<file path="src/rtl/dump_pkg.sv">
// Shared types and helpers for the state dump scanner.
//   scan_mode_e   : selects which read port a scan walks (register bank or data memory).
//   scan_state_e  : scanner FSM states.
//   bound_rd_lat  : clamps a requested read latency into the supported 1..3 range.
package dump_pkg;

    typedef enum logic {
        SCAN_REGS = 1'b0,
        SCAN_MEM  = 1'b1
    } scan_mode_e;

    typedef enum logic [2:0] {
        IDLE   = 3'd0,
        ISSUE  = 3'd1,
        WAIT   = 3'd2,
        EMIT   = 3'd3,
        FINISH = 3'd4
    } scan_state_e;

    function automatic int bound_rd_lat(input int lat);
        if (lat < 1) begin
            return 1;
        end
        if (lat > 3) begin
            return 3;
        end
        return lat;
    endfunction

endpackage

</file>
<file path="src/rtl/byte_word_assembler.sv">
// Little-endian byte-to-word assembler.
// Bytes are shifted in from the top lane downwards, so after BYTES accepted
// bytes the first byte received sits in bits [7:0].
// Ports:
//   clk     : clock
//   rst     : synchronous active-low reset
//   i_clr   : empties the assembler (wins over i_valid)
//   i_valid : i_byte carries a new byte this cycle
//   i_byte  : incoming byte
//   o_word  : assembled word
//   o_full  : BYTES bytes have been collected; further bytes are dropped
module byte_word_assembler
    import dump_pkg::*;
#(
    parameter int BYTES = 8
) (
    input  logic                 clk,
    input  logic                 rst,
    input  logic                 i_clr,
    input  logic                 i_valid,
    input  logic [7:0]           i_byte,
    output logic [8*BYTES-1:0]   o_word,
    output logic                 o_full
);

    localparam int CW = $clog2(BYTES + 1);

    logic [CW-1:0] r_cnt;
    logic [7:0]    r_lane [BYTES];
    logic          w_shift;

    assign o_full  = (r_cnt == CW'(BYTES));
    assign w_shift = i_valid && !o_full;

    always_ff @(posedge clk) begin
        if (!rst) begin
            r_cnt <= '0;
        end else if (i_clr) begin
            r_cnt <= '0;
        end else if (w_shift) begin
            r_cnt <= r_cnt + 1'b1;
        end
    end

    genvar gi;
    generate
        for (gi = 0; gi < BYTES; gi++) begin : g_lane
            logic [7:0] w_in;
            // Top lane takes the new byte; every other lane takes its upper neighbour.
            if (gi == BYTES - 1) begin : g_top
                assign w_in = i_byte;
            end else begin : g_mid
                assign w_in = r_lane[gi + 1];
            end

            always_ff @(posedge clk) begin
                if (!rst) begin
                    r_lane[gi] <= '0;
                end else if (i_clr) begin
                    r_lane[gi] <= '0;
                end else if (w_shift) begin
                    r_lane[gi] <= w_in;
                end
            end

            assign o_word[8*gi +: 8] = r_lane[gi];
        end
    endgenerate

endmodule

</file>
<file path="src/rtl/state_dump_scanner.sv">
// State dump scanner: on start, walks the register bank or the byte-addressed
// data memory through their secondary read ports and streams one word per beat
// over a valid/ready interface, then pulses done.
// Ports:
//   clk, rst              : clock, synchronous active-low reset
//   start, mode           : begin a scan (IDLE only); 0 = registers, 1 = data memory
//   base_addr, count      : first byte address / register index, number of words
//   abort                 : cancel the scan in progress
//   mem_rd_en/mem_addr    : data-memory byte read port, mem_rd_data returns RD_LAT later
//   reg_rd_en/reg_addr    : register read port, reg_rd_data returns RD_LAT later
//   out_valid/out_ready   : output handshake; out_data/out_index/out_last qualify it
//   busy, done            : scan in progress, one-cycle completion pulse
module state_dump_scanner
    import dump_pkg::*;
#(
    parameter int DATA_W = 64,
    parameter int BYTES  = DATA_W / 8,
    parameter int MEM_AW = 10,
    parameter int REG_AW = 5,
    parameter int CNT_W  = 8,
    parameter int RD_LAT = 1
) (
    input  logic              clk,
    input  logic              rst,
    input  logic              start,
    input  logic              mode,
    input  logic [MEM_AW-1:0] base_addr,
    input  logic [CNT_W-1:0]  count,
    input  logic              abort,
    output logic              mem_rd_en,
    output logic [MEM_AW-1:0] mem_addr,
    input  logic [7:0]        mem_rd_data,
    output logic              reg_rd_en,
    output logic [REG_AW-1:0] reg_addr,
    input  logic [DATA_W-1:0] reg_rd_data,
    output logic              out_valid,
    input  logic              out_ready,
    output logic [DATA_W-1:0] out_data,
    output logic [CNT_W-1:0]  out_index,
    output logic              out_last,
    output logic              busy,
    output logic              done
);

    localparam int LAT  = bound_rd_lat(RD_LAT);
    localparam int BC_W = $clog2(BYTES) + 1;

    scan_state_e       r_state;
    scan_state_e       w_state_next;
    scan_mode_e        r_mode;
    logic [CNT_W-1:0]  r_count;
    logic [CNT_W-1:0]  r_word_idx;
    logic [MEM_AW-1:0] r_addr;
    logic [REG_AW-1:0] r_reg_idx;
    logic [BC_W-1:0]   r_byte_cnt;
    logic [DATA_W-1:0] r_reg_word;
    logic [DATA_W-1:0] r_out_data;
    logic              r_reg_got;
    logic [LAT-1:0]    r_lat_pipe;

    logic              w_abort;
    logic              w_start_go;
    logic              w_strobe;
    logic              w_ret;
    logic              w_accept;
    logic              w_last;
    logic              w_word_ready;
    logic              w_asm_clr;
    logic              w_asm_valid;
    logic              w_asm_full;
    logic [DATA_W-1:0] w_asm_word;

    assign w_abort    = abort && (r_state != IDLE);
    assign w_start_go = start && (r_state == IDLE);
    // A strobe is suppressed in the abort cycle so nothing new goes in flight.
    assign w_strobe   = (r_state == ISSUE) && !abort;
    // The pipe tail marks the cycle in which a read strobed LAT cycles ago returns.
    assign w_ret      = r_lat_pipe[LAT-1];
    assign w_accept   = (r_state == EMIT) && out_ready;
    assign w_last     = (r_word_idx == r_count - 1'b1);
    assign w_word_ready = (r_mode == SCAN_MEM) ? w_asm_full : r_reg_got;

    assign w_asm_valid = w_ret && (r_mode == SCAN_MEM);
    assign w_asm_clr   = w_start_go || w_accept || w_abort;

    byte_word_assembler #(
        .BYTES (BYTES)
    ) u_asm (
        .clk     (clk),
        .rst     (rst),
        .i_clr   (w_asm_clr),
        .i_valid (w_asm_valid),
        .i_byte  (mem_rd_data),
        .o_word  (w_asm_word),
        .o_full  (w_asm_full)
    );

    always_comb begin
        w_state_next = r_state;
        case (r_state)
            IDLE: begin
                if (start) begin
                    w_state_next = (count == '0) ? FINISH : ISSUE;
                end
            end
            ISSUE: begin
                if (r_mode == SCAN_REGS || r_byte_cnt == BC_W'(BYTES - 1)) begin
                    w_state_next = WAIT;
                end
            end
            WAIT: begin
                if (w_word_ready) begin
                    w_state_next = EMIT;
                end
            end
            EMIT: begin
                if (out_ready) begin
                    w_state_next = w_last ? FINISH : ISSUE;
                end
            end
            FINISH: begin
                w_state_next = IDLE;
            end
            default: begin
                w_state_next = IDLE;
            end
        endcase
        // Abort beats any other transition, including a simultaneous accept.
        if (w_abort) begin
            w_state_next = IDLE;
        end
    end

    always_ff @(posedge clk) begin
        if (!rst) begin
            r_state <= IDLE;
        end else begin
            r_state <= w_state_next;
        end
    end

    // Read-latency tracker; flushing it on abort makes late returns invisible.
    always_ff @(posedge clk) begin
        if (!rst || w_abort) begin
            r_lat_pipe <= '0;
        end else begin
            for (int i = LAT - 1; i > 0; i--) begin
                r_lat_pipe[i] <= r_lat_pipe[i-1];
            end
            r_lat_pipe[0] <= w_strobe;
        end
    end

    always_ff @(posedge clk) begin
        if (!rst) begin
            r_mode     <= SCAN_REGS;
            r_count    <= '0;
            r_word_idx <= '0;
            r_addr     <= '0;
            r_reg_idx  <= '0;
            r_byte_cnt <= '0;
            r_reg_word <= '0;
            r_reg_got  <= 1'b0;
            r_out_data <= '0;
        end else begin
            if (w_start_go) begin
                r_mode     <= scan_mode_e'(mode);
                r_count    <= count;
                r_addr     <= base_addr;
                r_reg_idx  <= base_addr[REG_AW-1:0];
                r_word_idx <= '0;
                r_byte_cnt <= '0;
                r_reg_got  <= 1'b0;
            end
            // The byte address simply keeps counting across words and wraps naturally.
            if (w_strobe && r_mode == SCAN_MEM) begin
                r_addr     <= r_addr + 1'b1;
                r_byte_cnt <= r_byte_cnt + 1'b1;
            end
            if (w_ret && r_mode == SCAN_REGS) begin
                r_reg_word <= (r_reg_idx == '0) ? '0 : reg_rd_data;
                r_reg_got  <= 1'b1;
            end
            // Single output buffer: loaded once per word, held through any stall.
            if (r_state == WAIT && w_word_ready && !w_abort) begin
                r_out_data <= (r_mode == SCAN_MEM) ? w_asm_word : r_reg_word;
            end
            if (w_accept && !w_abort && !w_last) begin
                r_word_idx <= r_word_idx + 1'b1;
                r_reg_idx  <= r_reg_idx + 1'b1;
                r_byte_cnt <= '0;
                r_reg_got  <= 1'b0;
            end
        end
    end

    assign mem_rd_en = w_strobe && (r_mode == SCAN_MEM);
    assign reg_rd_en = w_strobe && (r_mode == SCAN_REGS);
    assign mem_addr  = r_addr;
    assign reg_addr  = r_reg_idx;
    assign out_valid = (r_state == EMIT);
    assign out_data  = r_out_data;
    assign out_index = r_word_idx;
    assign out_last  = (r_state == EMIT) && w_last;
    assign busy      = (r_state == ISSUE) || (r_state == WAIT) || (r_state == EMIT);
    assign done      = (r_state == FINISH);

endmodule

</file>
<file path="config.mk">
export PLATFORM = ihp-sg13g2
export DESIGN_NAME = state_dump_scanner
export DESIGN_NICKNAME = d
export VERILOG_FILES = /design/src/rtl/dump_pkg.sv /design/src/rtl/byte_word_assembler.sv /design/src/rtl/state_dump_scanner.sv
export SDC_FILE = /design/constraint.sdc
export NUM_CORES = 1
export LEC_CHECK = 0
export ABC_AREA = 1
export BUFFER_PORTS_ARGS = -buffer_cell sg13g2_buf_2
export CORE_AREA = 18 18 202 205
export DETAILED_ROUTE_END_ITERATION = 10
export DIE_AREA = 0 0 220 223
export PLACE_DENSITY_LB_ADDON = 0.12
export SETUP_SLACK_MARGIN = 0.5
export SLEW_MARGIN = 5
export SYNTH_ARGS = -nofsm -noshare
export SYNTH_HDL_FRONTEND = slang
export SYNTH_SLANG_ARGS = --single-unit
</file>
<file path="constraint.sdc">
create_clock -name clk -period 1.9 [get_ports clk]
set_input_delay 0 -clock clk [delete_from_list [all_inputs] [get_ports clk]]
set_output_delay 0 -clock clk [all_outputs]
set_load 0.02 [all_outputs]
</file>
<file path="ihp-sg13g2_excerpts/config.mk">
# Excerpt of ihp-sg13g2/config.mk
# The design's config.mk overrides what is set with ?=.
export DONT_USE_CELLS += \
sg13g2_lgcp_1 \
sg13g2_sighold \
sg13g2_slgcp_1 \
sg13g2_dfrbp_2
export IO_PLACER_V ?= Metal2
export IO_PLACER_H ?= Metal3
export CORE_MARGIN ?= 17.5
export PLACE_DENSITY ?= 0.65
export MIN_ROUTING_LAYER    ?= Metal2
export MAX_ROUTING_LAYER    ?= Metal5
</file>
<file path="ihp-sg13g2_excerpts/tech.lef">
# Excerpt of ihp-sg13g2/lef/sg13g2_tech.lef
LAYER Metal2
  TYPE ROUTING ;
  DIRECTION VERTICAL ;
  PITCH 0.48 ;
  WIDTH 0.20 ;
END Metal2
LAYER Metal3
  TYPE ROUTING ;
  DIRECTION HORIZONTAL ;
  PITCH 0.42 ;
  WIDTH 0.20 ;
END Metal3
LAYER Metal4
  TYPE ROUTING ;
  DIRECTION VERTICAL ;
  PITCH 0.48 ;
  WIDTH 0.20 ;
END Metal4
LAYER Metal5
  TYPE ROUTING ;
  DIRECTION HORIZONTAL ;
  PITCH 0.42 ;
  WIDTH 0.20 ;
END Metal5
# Excerpt of ihp-sg13g2/lef/sg13g2_stdcell.lef
SITE CoreSite
  CLASS CORE ;
  SIZE 0.48 BY 3.78 ;
END CoreSite
</file>
<file path="ihp-sg13g2_excerpts/setRC.tcl">
# Excerpt of ihp-sg13g2/setRC.tcl
# kohm/um and pF/um, for estimates until the routed wires are extracted.
set_layer_rc -layer Metal2 -resistance 2.53519E-03 -capacitance 1.69121E-04
set_layer_rc -layer Metal3 -resistance 1.54329E-03 -capacitance 1.82832E-04
set_layer_rc -layer Metal4 -resistance 6.31424E-04 -capacitance 1.66454E-04
set_layer_rc -layer Metal5 -resistance 6.84051E-04 -capacitance 8.57431E-05
set_wire_rc -signal -resistance 2.07259E-03 -capacitance 1.73072E-04
set_wire_rc -clock -resistance 2.48603E-03 -capacitance 1.44812E-04
</file>
<file path="ihp-sg13g2_excerpts/cells.lib">
/* Parts of the Liberty data used for synthesis and timing (excerpt, values as in the source). It
   holds, for a selection of cell families, the type with the most instances after synthesis of run
   1. Some cells of the worst setup path after synthesis of run 1 are included. Delay tables are
   given for some arcs of that path. The other tables are samples, cut to their first index points.
   Other cells, attributes and tables are omitted. */
/* ihp-sg13g2/lib/sg13g2_stdcell_typ_1p20V_25C.lib */
library (sg13g2_stdcell_typ_1p20V_25C) {
  delay_model : table_lookup;
  capacitive_load_unit (1,pf);
  leakage_power_unit : "1pW";
  time_unit : "1ns";
  voltage_unit : "1V";
  nom_temperature : 25;
  nom_voltage : 1.2;
  operating_conditions (sg13g2_stdcell_typ_1p20V_25C) {
    process : 1;
    temperature : 25;
    voltage : 1.2;
  }
  power_lut_template (POWER_7x7ds1) {
    variable_1 : input_transition_time;
    variable_2 : total_output_net_capacitance;
  }
  lu_table_template (TIMING_DELAY_7x7ds1) {
    variable_1 : input_net_transition;
    variable_2 : total_output_net_capacitance;
  }
  power_lut_template (passive_POWER_7x1ds1) {
    variable_1 : input_transition_time;
  }
  cell (sg13g2_a21oi_1) {
    area : 9.072;
    cell_leakage_power : 114.477;
    pin (Y) {
      direction : "output";
      function : "!((A1*A2)+B1)";
      internal_power () {
        related_pin : "B1";
        rise_power (POWER_7x7ds1) {
          index_1 ("0.0186, 0.0966");
          index_2 ("0.001, 0.0234");
          values ( \
            "0.00220478, 0.00264468", \
            "0.00214634, 0.00240001" \
          );
        }
      }
    }
    pin (A1) {
      direction : "input";
      capacitance : 0.00301392;
    }
    pin (A2) {
      direction : "input";
      capacitance : 0.00304949;
    }
    pin (B1) {
      direction : "input";
      capacitance : 0.00287829;
    }
  }
  cell (sg13g2_dfrbpq_1) {
    area : 48.9888;
    cell_leakage_power : 510.516;
    pin (Q) {
      direction : "output";
      function : "IQ";
      timing () {
        related_pin : "CLK";
        timing_sense : non_unate;
        timing_type : rising_edge;
        cell_fall (TIMING_DELAY_7x7ds1) {
          index_1 ("0.0186, 0.0966, 0.174, 0.3294, 0.6408, 1.263, 2.5074");
          index_2 ("0.001, 0.0234, 0.039, 0.0648, 0.108, 0.18, 0.3");
          values ( \
            "0.154285, 0.209118, 0.243731, 0.300859, 0.396453, 0.555453, 0.820278", \
            "0.191894, 0.246853, 0.281603, 0.338701, 0.434144, 0.593605, 0.857955", \
            "0.217177, 0.272107, 0.306819, 0.363899, 0.459339, 0.618299, 0.883161", \
            "0.253708, 0.308658, 0.343414, 0.400468, 0.495945, 0.654813, 0.919667", \
            "0.304544, 0.359502, 0.394272, 0.451322, 0.546755, 0.705678, 0.97054", \
            "0.373717, 0.428682, 0.463415, 0.520528, 0.615938, 0.774976, 1.03977", \
            "0.460282, 0.51517, 0.549932, 0.607023, 0.702482, 0.861511, 1.12629" \
          );
        }
      }
    }
    pin (CLK) {
      direction : "input";
      capacitance : 0.00276968;
      internal_power () {
        rise_power (passive_POWER_7x1ds1) {
          index_1 ("0.0186, 0.0966");
          values ( \
            "0.0110468, 0.0106605" \
          );
        }
      }
    }
    pin (D) {
      direction : "input";
      capacitance : 0.00141962;
    }
    pin (RESET_B) {
      direction : "input";
      capacitance : 0.00508666;
    }
    ff (IQ,IQN) {
      clear : "RESET_B'";
      clocked_on : "CLK";
      next_state : "D";
    }
  }
  cell (sg13g2_nand2_1) {
    area : 7.2576;
    cell_leakage_power : 81.2456;
    pin (Y) {
      direction : "output";
      function : "!(A*B)";
    }
    pin (A) {
      direction : "input";
      capacitance : 0.00288593;
    }
    pin (B) {
      direction : "input";
      capacitance : 0.00297812;
    }
  }
  cell (sg13g2_nand2_2) {
    area : 10.8864;
    pin (Y) {
      direction : "output";
      function : "!(A*B)";
      timing () {
        related_pin : "B";
        timing_sense : negative_unate;
        timing_type : combinational;
        cell_fall (TIMING_DELAY_7x7ds1) {
          index_1 ("0.0186, 0.0966, 0.174, 0.3294, 0.6408, 1.263, 2.5074");
          index_2 ("0.001, 0.0468, 0.078, 0.1296, 0.216, 0.36, 0.6");
          values ( \
            "0.0335398, 0.133185, 0.199677, 0.309473, 0.493418, 0.799786, 1.31017", \
            "0.0573555, 0.170153, 0.237361, 0.347459, 0.53152, 0.838136, 1.34871", \
            "0.0707263, 0.201703, 0.271956, 0.383336, 0.567648, 0.874229, 1.38559", \
            "0.0874377, 0.253501, 0.332187, 0.450887, 0.638709, 0.946017, 1.45676", \
            "0.109149, 0.33448, 0.431088, 0.567201, 0.771483, 1.08904, 1.60204", \
            "0.141235, 0.454795, 0.580609, 0.752435, 0.993675, 1.34648, 1.8855", \
            "0.190172, 0.620193, 0.797667, 1.02807, 1.33693, 1.76615, 2.37824" \
          );
        }
      }
    }
    pin (A) {
      direction : "input";
      capacitance : 0.00559162;
    }
    pin (B) {
      direction : "input";
      capacitance : 0.00571313;
    }
  }
  cell (sg13g2_nor2b_1) {
    area : 9.072;
    pin (Y) {
      direction : "output";
      function : "!(A+!B_N)";
      timing () {
        related_pin : "A";
        timing_sense : negative_unate;
        timing_type : combinational;
        cell_fall (TIMING_DELAY_7x7ds1) {
          index_1 ("0.0186, 0.0966, 0.174, 0.3294, 0.6408, 1.263, 2.5074");
          index_2 ("0.001, 0.0234, 0.039, 0.0648, 0.108, 0.18, 0.3");
          values ( \
            "0.0218649, 0.0737125, 0.108211, 0.165156, 0.260477, 0.419347, 0.684112", \
            "0.0430792, 0.119788, 0.157283, 0.215415, 0.310776, 0.469645, 0.734273", \
            "0.0544813, 0.15415, 0.198173, 0.261727, 0.359744, 0.518857, 0.783385", \
            "0.0687593, 0.205549, 0.262289, 0.339516, 0.449647, 0.615229, 0.880707", \
            "0.0872191, 0.280762, 0.358065, 0.460062, 0.597672, 0.79008, 1.07372", \
            "0.108967, 0.384378, 0.495463, 0.635317, 0.822715, 1.06855, 1.40809", \
            "0.130693, 0.515384, 0.677396, 0.882971, 1.1426, 1.48354, 1.92662" \
          );
        }
      }
    }
    pin (A) {
      direction : "input";
      capacitance : 0.00292348;
    }
    pin (B_N) {
      direction : "input";
      capacitance : 0.00226593;
    }
  }
  cell (sg13g2_o21ai_1) {
    area : 9.072;
    cell_leakage_power : 126.64;
    pin (Y) {
      direction : "output";
      function : "!((A1+A2)*B1)";
    }
    pin (A1) {
      direction : "input";
      capacitance : 0.00337155;
    }
    pin (A2) {
      direction : "input";
      capacitance : 0.0033406;
    }
    pin (B1) {
      direction : "input";
      capacitance : 0.00320963;
    }
  }
}
</file>
; ---- Use of the excerpt's cells after synthesis of run 1
[synth_cell_usage]
columns = lib_cell, n, total_area_um2
row1 = dfrbpq_1, 237, 11610.3
row2 = a21oi_1, 236, 2141.0
row3 = o21ai_1, 220, 1995.8
row4 = nand2_1, 195, 1415.2
row5 = nor2b_1, 69, 626.0
row6 = nand2_2, 4, 43.5
row7 = other types (25), 321, 2552.7
row8 = all cells, 1282, 20384.7

; ---- Cell delays on the worst setup path before layout of run 1
; Ideal clock, no wire load.
[synth_launch]
path_kind = flip-flop to flip-flop
launch_clk_at_ns = 0.0000
[synth_path_arcs]
columns = lib_cell, arc, edge_in_out, input_slew_ns, fanout, load_pF, cell_delay_ns
row1 = dfrbpq_1, CLK -> Q, rise -> fall, 0.0000, 3, 0.0133, 0.1755
row2 = nor2_2, B -> Y, fall -> rise, 0.0499, 4, 0.0139, 0.0815
row3 = nand3_1, A -> Y, rise -> fall, 0.0787, 4, 0.0141, 0.1482
row4 = nor2_2, B -> Y, fall -> rise, 0.1430, 2, 0.0058, 0.0779
row5 = nand2_1, A -> Y, rise -> fall, 0.0635, 2, 0.0084, 0.0777
row6 = nand2_1, A -> Y, fall -> rise, 0.0659, 1, 0.0051, 0.0496
row7 = xnor2_1, B -> Y, rise -> fall, 0.0402, 1, 0.0028, 0.0570
row8 = nor2_1, B -> Y, fall -> rise, 0.0418, 1, 0.0060, 0.0723
row9 = nand2_2, B -> Y, rise -> fall, 0.0711, 1, 0.0084, 0.0672
row10 = buf_8, A -> X, fall -> fall, 0.0459, 10, 0.0311, 0.0867
row11 = nor2_1, B -> Y, fall -> rise, 0.0280, 2, 0.0230, 0.1697
row12 = nor2b_1, A -> Y, rise -> fall, 0.2046, 1, 0.0028, 0.0660
row13 = nor3_1, C -> Y, fall -> rise, 0.0479, 1, 0.0014, 0.0680
[synth_path_end]
arrival_ns = 1.1974
t_required_ns = 1.7697
slack_ns = 0.5723

==> results.yml, run 1 <==
setup_path:
  cp.required_ps: 2050
  cp_cell_sequence: "nor2_2, nand3_1, nor2_2, nand3_1, buf_1, a21oi_2, nor2_2, nand2_2, buf_1, buf_1, buf_1, buf_1, nand4_1, a21oi_1"
  cell_type_group_with_the_largest_total_delay_on_the_critical_path: "simple AND/OR/NAND/NOR gates"
  critical_path_maximum_fanout: 4
  crit_path_frequent_cell: "sg13g2_buf_1"
  critPathSlowestCell: "sg13g2_dfrbpq_2"
  arrival_ps: 1680
  critPathBufInv: 5
  path_class: "reg -> reg"
  critPathLaunchType: "register"
  max_stage_delay_ps: 210
  worst_setup_path_end_kind: "register"
drt:
  final_antenna_net_count: 0
  totalWireLength_um: 44800
  via_per_inst: 5.47
  drt_iter0_markers: 531
  vias: 10600
  wl_per_cell_um: 23.2
  first_pass_iters: 5
  post-route-drc-count: 0
synthesis:
  netlist_area_um2: 20400
  ys.flop_type: "sg13g2_dfrbpq_1"
  syn-instance-count: 1282
  ys_ff_latch: 237
  yosys_warnings: 1
  number_of_distinct_library_cells_after_synthesis: 31
  sequential_share_of_the_synthesized_area: 0.570
  post_synth.cell_area_avg_um2: 15.9
global_route:
  grt_start_max_net_pins: 9
  grt_first_pass_wirelength_um: 67000
  first_global_vias: 10200
  track_usage: 0.115
  antenna_found_initial: 0
  globalRouteOverflowTotal: 0
cells_and_area:
  flow.area_growth_from_synthesis_pct: 38.2
  finalInstanceArea_um2: 28200
  layout_cell_share_with_drive_strength_beyond_1: 0.179
  n_antenna_cell: 0
  layout.nets: 2029
die:
  rows: 49
  core_region_area_um2: 34000
  well_tap_count: 0
  die_height_um: 223
  design.portCount: 189
  start_util: 0.600
  die-area_um2: 49100
  die_x_um: 220
placed_design:
  dpl_cell_area_um2: 24100
  routabilityCongestion: 0.526
  hpwl_um: 31700
  portBuffers: 188
sta:
  fanout_violations: 0
  final.min_clock_period_ps: 1530
  tightest_slew_ps: 250
  max-slew-margin-rel: 0.900
  setup_total_negative_slack_ps: 0
  rsz0062_at_grt: "yes"
  setup_viol: 0
  final-hold-violation-count: 0
  finalClockSkew_ps: 7.43
  final-max-slew-violation-count: 0
  achievable-frequency_ghz: 0.653
  min_period_over_period: 0.806
clocking:
  numClockSinks: 237
  clock_latency_ps: 290
  clk_root_buffer_cell: "sg13g2_buf_8"
  clkSlewWorstSetupHoldPaths_ps: 30
  clockBufferDepth: 3
  clock_tree_from_tritoncts: "done"
  cts-buffers-inserted: 39
  h-tree-depth: 3
flow_run:
  drv.max_cap_violation_count: 0
power:
  power.ir.vdd_worst_mv: 7.98
  p_per_area_nw_per_um2: 515
  cellLeakagePower_uw: 0.589
min_path:
  hold_path.class: "in -> reg"
status:
  outcome: "finished, final reports clean"
## flip-flops by register name (all words and copies together), names as in the netlist
register	count
r_count	8
u_asm.r_lane	64
r_state	3
r_reg_got	1
r_lat_pipe	1
out_index	8
mem_addr	10
r_byte_cnt	4
out_data	64
reg_addr	5
r_mode	1
u_asm.r_cnt	4
r_reg_word	64
## final cells by class
type,count,area [um^2]
flip-flops and latches,237,11600
multi-input cells,838,7470
fillers,1245,5780
repair buffers,465,5020
tie cells,237,1720
clock buffers,42,1690
inverters,115,660
## what timing repair did
| item | CTS | global route |
|---|---|---|
| gates resized for setup | 39 | 85 |
| cloned | 0 | 0 |
| hold buffers | 91 | 0 |
| setup buffers | 23 | 23 |
| pin swaps | 17 | 30 |
| setup endpoints to repair | 145 | 167 |
| hold endpoints to repair | 95 | 0 |
## path summary, 6_finish.rpt
| path | cells past startpoint | start | endpoint | slack, ps |
|---|---|---|---|---|
| max reg2reg | 14 | r_count[1]$_SDFFE_PN0P_ | out_index[1]$_SDFFE_PN0P_ | 370 |
| min reg2reg | 2 | u_asm.r_lane[0][4]$_SDFFCE_PN0P_ | u_asm.r_lane[0][4]$_SDFFCE_PN0P_ | 300 |
| min | 5 | base_addr[2] | reg_addr[2]$_SDFFE_PN0P_ | 30 |
| max | 14 | r_count[1]$_SDFFE_PN0P_ | out_index[1]$_SDFFE_PN0P_ | 370 |
## worst min-delay path, delay by kind of cell
family / cells / cell delay (ps)
AND/OR/NAND/NOR: 3 / 170
buffers and inverters: 1 / 60
AO/OA/AOI/OAI: 1 / 60
## power breakdown
group	internal [uW]	switching, uW
sequential	7340	190
combinational	1040	1660
clock	2830	1460
## synthesized netlist by cell type, drive strengths merged (4+ instances only)
cell type,n,area [um^2]
o21ai,220,2000
nand3,27,245
dfrbpq,237,11600
nand4,4,43.5
nor3,9,96.2
nor2,37,283
xnor2,9,131
and2,4,36.3
nand2,199,1460
inv,115,628
nor2b,70,639
buf,91,802
nand2b,6,54.4
a21oi,237,2160
## metrics by stage
| step | worst slack, ps | utilization | total power [uW] | cells | hold WS (ps) |
|---|---|---|---|---|---|
| final | 369 | 0.830 | 14500 | 1934 | 29.8 |
| after global routing | 257 | 0.830 | 15000 | 1934 | 21.6 |
| after floorplan | 572 | - | 9040 | 1518 | 99.5 |
| after CTS | 427 | 0.812 | 14300 | 1911 | 5.04 |
| after detailed placement | 251 | 0.709 | 9810 | 1755 | 177 |
| after global placement | 338 | 0.709 | 9750 | 1755 | 175 |
## logic make-up after synthesis
family                    after synthesis  synth area share
AOI/OAI and AO/OA                     465             0.209
xor gates and xnor gates               12           0.00854
buffers and inverters                 206            0.0701
DFF                                   237             0.570
other                                   1          0.000356
and+or+nand+nor                       361             0.143
## routing by layer
metal / track usage / wire length, um / vias up
Metal5: 0 / 0 / -
Metal3: 0.167 / 18000 / 358
Metal2: 0.307 / 24600 / 4697
Metal4: 0.00301 / 2260 / 0
Metal1: - / - / 5524
## layout by cell type, fill, tap and decap left out, types with 4 or more instances in the layout
cell type	count
sg13g2_tiehi	237
sg13g2_dfrbpq_1	230
sg13g2_a21oi_1	229
sg13g2_o21ai_1	220
sg13g2_buf_2	217
sg13g2_nand2_1	187
sg13g2_buf_1	132
sg13g2_inv_1	102
sg13g2_dlygate4sd3_1	91
sg13g2_nor2b_1	67
sg13g2_buf_16	34
sg13g2_buf_8	30
sg13g2_nand3_1	27
sg13g2_nor2_1	23
sg13g2_nor2_2	14
sg13g2_nand2_2	12
sg13g2_inv_2	10
sg13g2_xnor2_1	9
sg13g2_a21oi_2	8
sg13g2_dfrbpq_2	7
sg13g2_nand2b_1	6
sg13g2_nor3_2	5
sg13g2_nand4_1	4
sg13g2_and2_1	4
sg13g2_nor3_1	4
Note: power is estimated with default switching activity, not from simulation.
==> run 2: changes to the inputs <==
--- a/config.mk
+++ b/config.mk
@@ -7,9 +7,9 @@
 export LEC_CHECK = 0
 export ABC_AREA = 1
 export BUFFER_PORTS_ARGS = -buffer_cell sg13g2_buf_2
-export CORE_AREA = 18 18 202 205
+export CORE_AREA = 18 18 209 212
 export DETAILED_ROUTE_END_ITERATION = 10
-export DIE_AREA = 0 0 220 223
+export DIE_AREA = 0 0 227 230
 export PLACE_DENSITY_LB_ADDON = 0.12
 export SETUP_SLACK_MARGIN = 0.5
 export SLEW_MARGIN = 5
==> constraint.sdc (replaced) <==
create_clock -name clk -period 1.45 [get_ports clk]
set_input_delay 0 -clock clk [delete_from_list [all_inputs] [get_ports clk]]
set_output_delay 0 -clock clk [all_outputs]
set_load 0.02 [all_outputs]
==> run 2 against run 1 <==
Net effect:
- the flow now finishes with violations (setup timing)
- worst hold slack improved by 31 ps
- first-iteration DRC count rose by 86%
- clock power rose by 32%
- clock-buffer cell count did not move
==> results.yml, run 2 (same netlist as run 1, synthesis figures left out) <==
min_path:
  hold_path.class: "in -> reg"
  hold-path-endpoint: "r_lat_pipe$_SDFF_PP0_"
  hold-path-cell-count: 5
  min-delay-start: "abort"
global_route:
  grt_first_pass_wirelength_um: 74200
  antenna_found_initial: 0
  first_global_vias: 10900
  globalRouteOverflowTotal: 0
  track_usage: 0.120
  grt_start_max_net_pins: 9
placed_design:
  routabilityCongestion: 0.527
  portBuffers: 188
  hpwl_um: 32500
  place_ws_ps: -26.3
  dpl_cell_area_um2: 24500
  placed_cells: 1779
drt:
  detailroute.wirelength.metal3_um: 21000
  routed_length_on_metal2_um: 31100
  totalWireLength_um: 56600
  vias: 11900
  first_pass_iters: 4
  wl_per_cell_um: 27.7
  drt_iter0_markers: 988
  via_per_inst: 5.82
  detailroute.wirelength.metal4_um: 4350
  post-route-drc-count: 0
  final_antenna_net_count: 0
setup_path:
  reg2reg_setup_slack_ps: -50
  worst_setup_path_end_kind: "register"
  cp_cell_sequence: "buf_1, buf_2, buf_8, inv_8, nor3_2, inv_2, nor2_2, inv_2, nor2_2, buf_8, nand3_1, nand2b_1, a21oi_2, nor2_1"
  cell_type_group_with_the_largest_total_delay_on_the_critical_path: "simple AND/OR/NAND/NOR gates"
  critical_path_maximum_fanout: 4
  max_stage_delay_ps: 190
  cp.required_ps: 1620
  path_class: "reg -> reg"
  rr_endpoint: "mem_addr[9]$_SDFFE_PN0P_"
  reg2regPathDepth: 14
  arrival_ps: 1670
  critPathBufInv: 7
  timing.critical_path.from: "r_state[0]$_SDFFE_PP0P_"
  critPathLaunchType: "register"
  critPathSlowestCell: "sg13g2_dfrbpq_2"
  regToRegStartpoint: "r_state[0]$_SDFFE_PP0P_"
sta:
  final.min_clock_period_ps: 1500
  setup_viol: 7
  max-slew-margin-rel: 0.918
  final-max-slew-violation-count: 0
  final-hold-violation-count: 0
  finalClockSkew_ps: 6.79
  fanout_violations: 0
  achievable-frequency_ghz: 0.668
  worst_hold_slack_across_all_endpoints_ps: 60.8
  rsz0062_at_grt: "yes"
  post-route-worst-setup-slack_ps: -47.3
  tightest_slew_ps: 205
  min_period_over_period: 1.03
cells_and_area:
  most-common-layout-cells: "sg13g2_tiehi, sg13g2_dfrbpq_1, sg13g2_o21ai_1"
  mostFrequentLayoutCell: "sg13g2_tiehi"
  layout_cell_share_with_drive_strength_beyond_1: 0.273
  layout.nets: 2141
  layout_filler_cell_count: 981
  post_layout_nonfiller_instances: 2046
  flow.area_growth_from_synthesis_pct: 61.7
  n_antenna_cell: 0
  finalInstanceArea_um2: 33000
clocking:
  numClockSinks: 237
  clk_root_buffer_cell: "sg13g2_buf_8"
  clock_latency_ps: 290
  clock_tree_from_tritoncts: "done"
  h-tree-depth: 3
  cts-buffers-inserted: 39
  clockBufferDepth: 3
  clkSlewWorstSetupHoldPaths_ps: 30
power:
  cellLeakagePower_uw: 0.631
  power.ir.vdd_worst_mv: 19.2
  p_per_area_nw_per_um2: 648
die:
  die-area_um2: 52200
  start_util: 0.555
  die_x_um: 227
  well_tap_count: 0
  design.portCount: 189
  core_region_area_um2: 36700
  die_height_um: 230
  rows: 51
flow_run:
  drv.max_cap_violation_count: 0
status:
  violations: "setup timing"
  outcome: "complete, but fails checks"
[run 2: cell types whose count changed in the layout (fill, tap and decap cells not counted), moves of 9 or more]
cell	before	now
sg13g2_a21oi_1	229	219
sg13g2_a21oi_2	8	18
sg13g2_buf_16	34	115
sg13g2_buf_8	30	58
sg13g2_dfrbpq_1	230	221
sg13g2_dfrbpq_2	7	16
sg13g2_nand2_1	187	123
sg13g2_nand2_2	12	76
sg13g2_nor2_1	23	14
sg13g2_nor2_2	14	23
[run 2: stage by stage]
| step | power [uW] | util | TNS, ps |
|---|---|---|---|
| floorplan | 11900 | - | 0 |
| global placement | 13000 | 0.667 | 0 |
| detailed placement | 13000 | 0.667 | -29.7 |
| CTS | 20200 | 0.822 | 0 |
| global route | 22000 | 0.898 | -3110 |
| finish | 21300 | 0.898 | -92.5 |
[run 2: power by group]
group	internal [uW]	total, uW	switching (uW)
combinational	2970	5800	2830
sequential	9630	9880	247
clock	3710	5670	1960
[run 2: repair_timing]
item / in CTS / in global routing
gates resized for setup: 252 / 233
hold buffers: 92 / 0
endpoints found under the setup margin: 239 / 239
setup buffers: 80 / 53
endpoints found under the hold margin: 96 / 0
pin swaps: 22 / 73
[run 2: cell type report]
class,instances,area (um^2),area share
flip-flops and latches,237,11600,0.353
repair buffers,577,9410,0.285
clock buffers,42,1690,0.0512
inverters,115,704,0.0214
tie cells,237,1720,0.0522
multi-input cells,838,7810,0.237
[run 2: worst max path at each step]
stage	to	slack [ps]	cells past startpoint
after global routing	r_byte_cnt[1]$_SDFFE_PP0P_	-120	15
after floorplan	reg_addr[1]$_SDFFE_PN0P_	170	12
after global placement	r_byte_cnt[2]$_SDFFE_PP0P_	70	12
after CTS	out_last	30	11
final	mem_addr[9]$_SDFFE_PN0P_	-50	14
after detailed placement	out_data[12]$_SDFFE_PN0P_	-30	11
[run 2: metal layers]
metal   vias up  track usage  share of wire
Metal5        -            0         0.0015
Metal4        6      0.00811          0.077
Metal3      628        0.168           0.37
Metal2     5500        0.326           0.55
Metal1     5768            -              -
[run 2: worst reg2reg max path, stage by stage, from the launching register on]
cell,delay (ps)
sg13g2_dfrbpq_2,190
sg13g2_buf_1,70
sg13g2_buf_2,70
sg13g2_buf_8,70
sg13g2_inv_8,30
sg13g2_nor3_2,100
sg13g2_inv_2,60
sg13g2_nor2_2,70
sg13g2_inv_2,50
sg13g2_nor2_2,110
sg13g2_buf_8,120
sg13g2_nand3_1,150
sg13g2_nand2b_1,160
sg13g2_a21oi_2,80
sg13g2_nor2_1,50
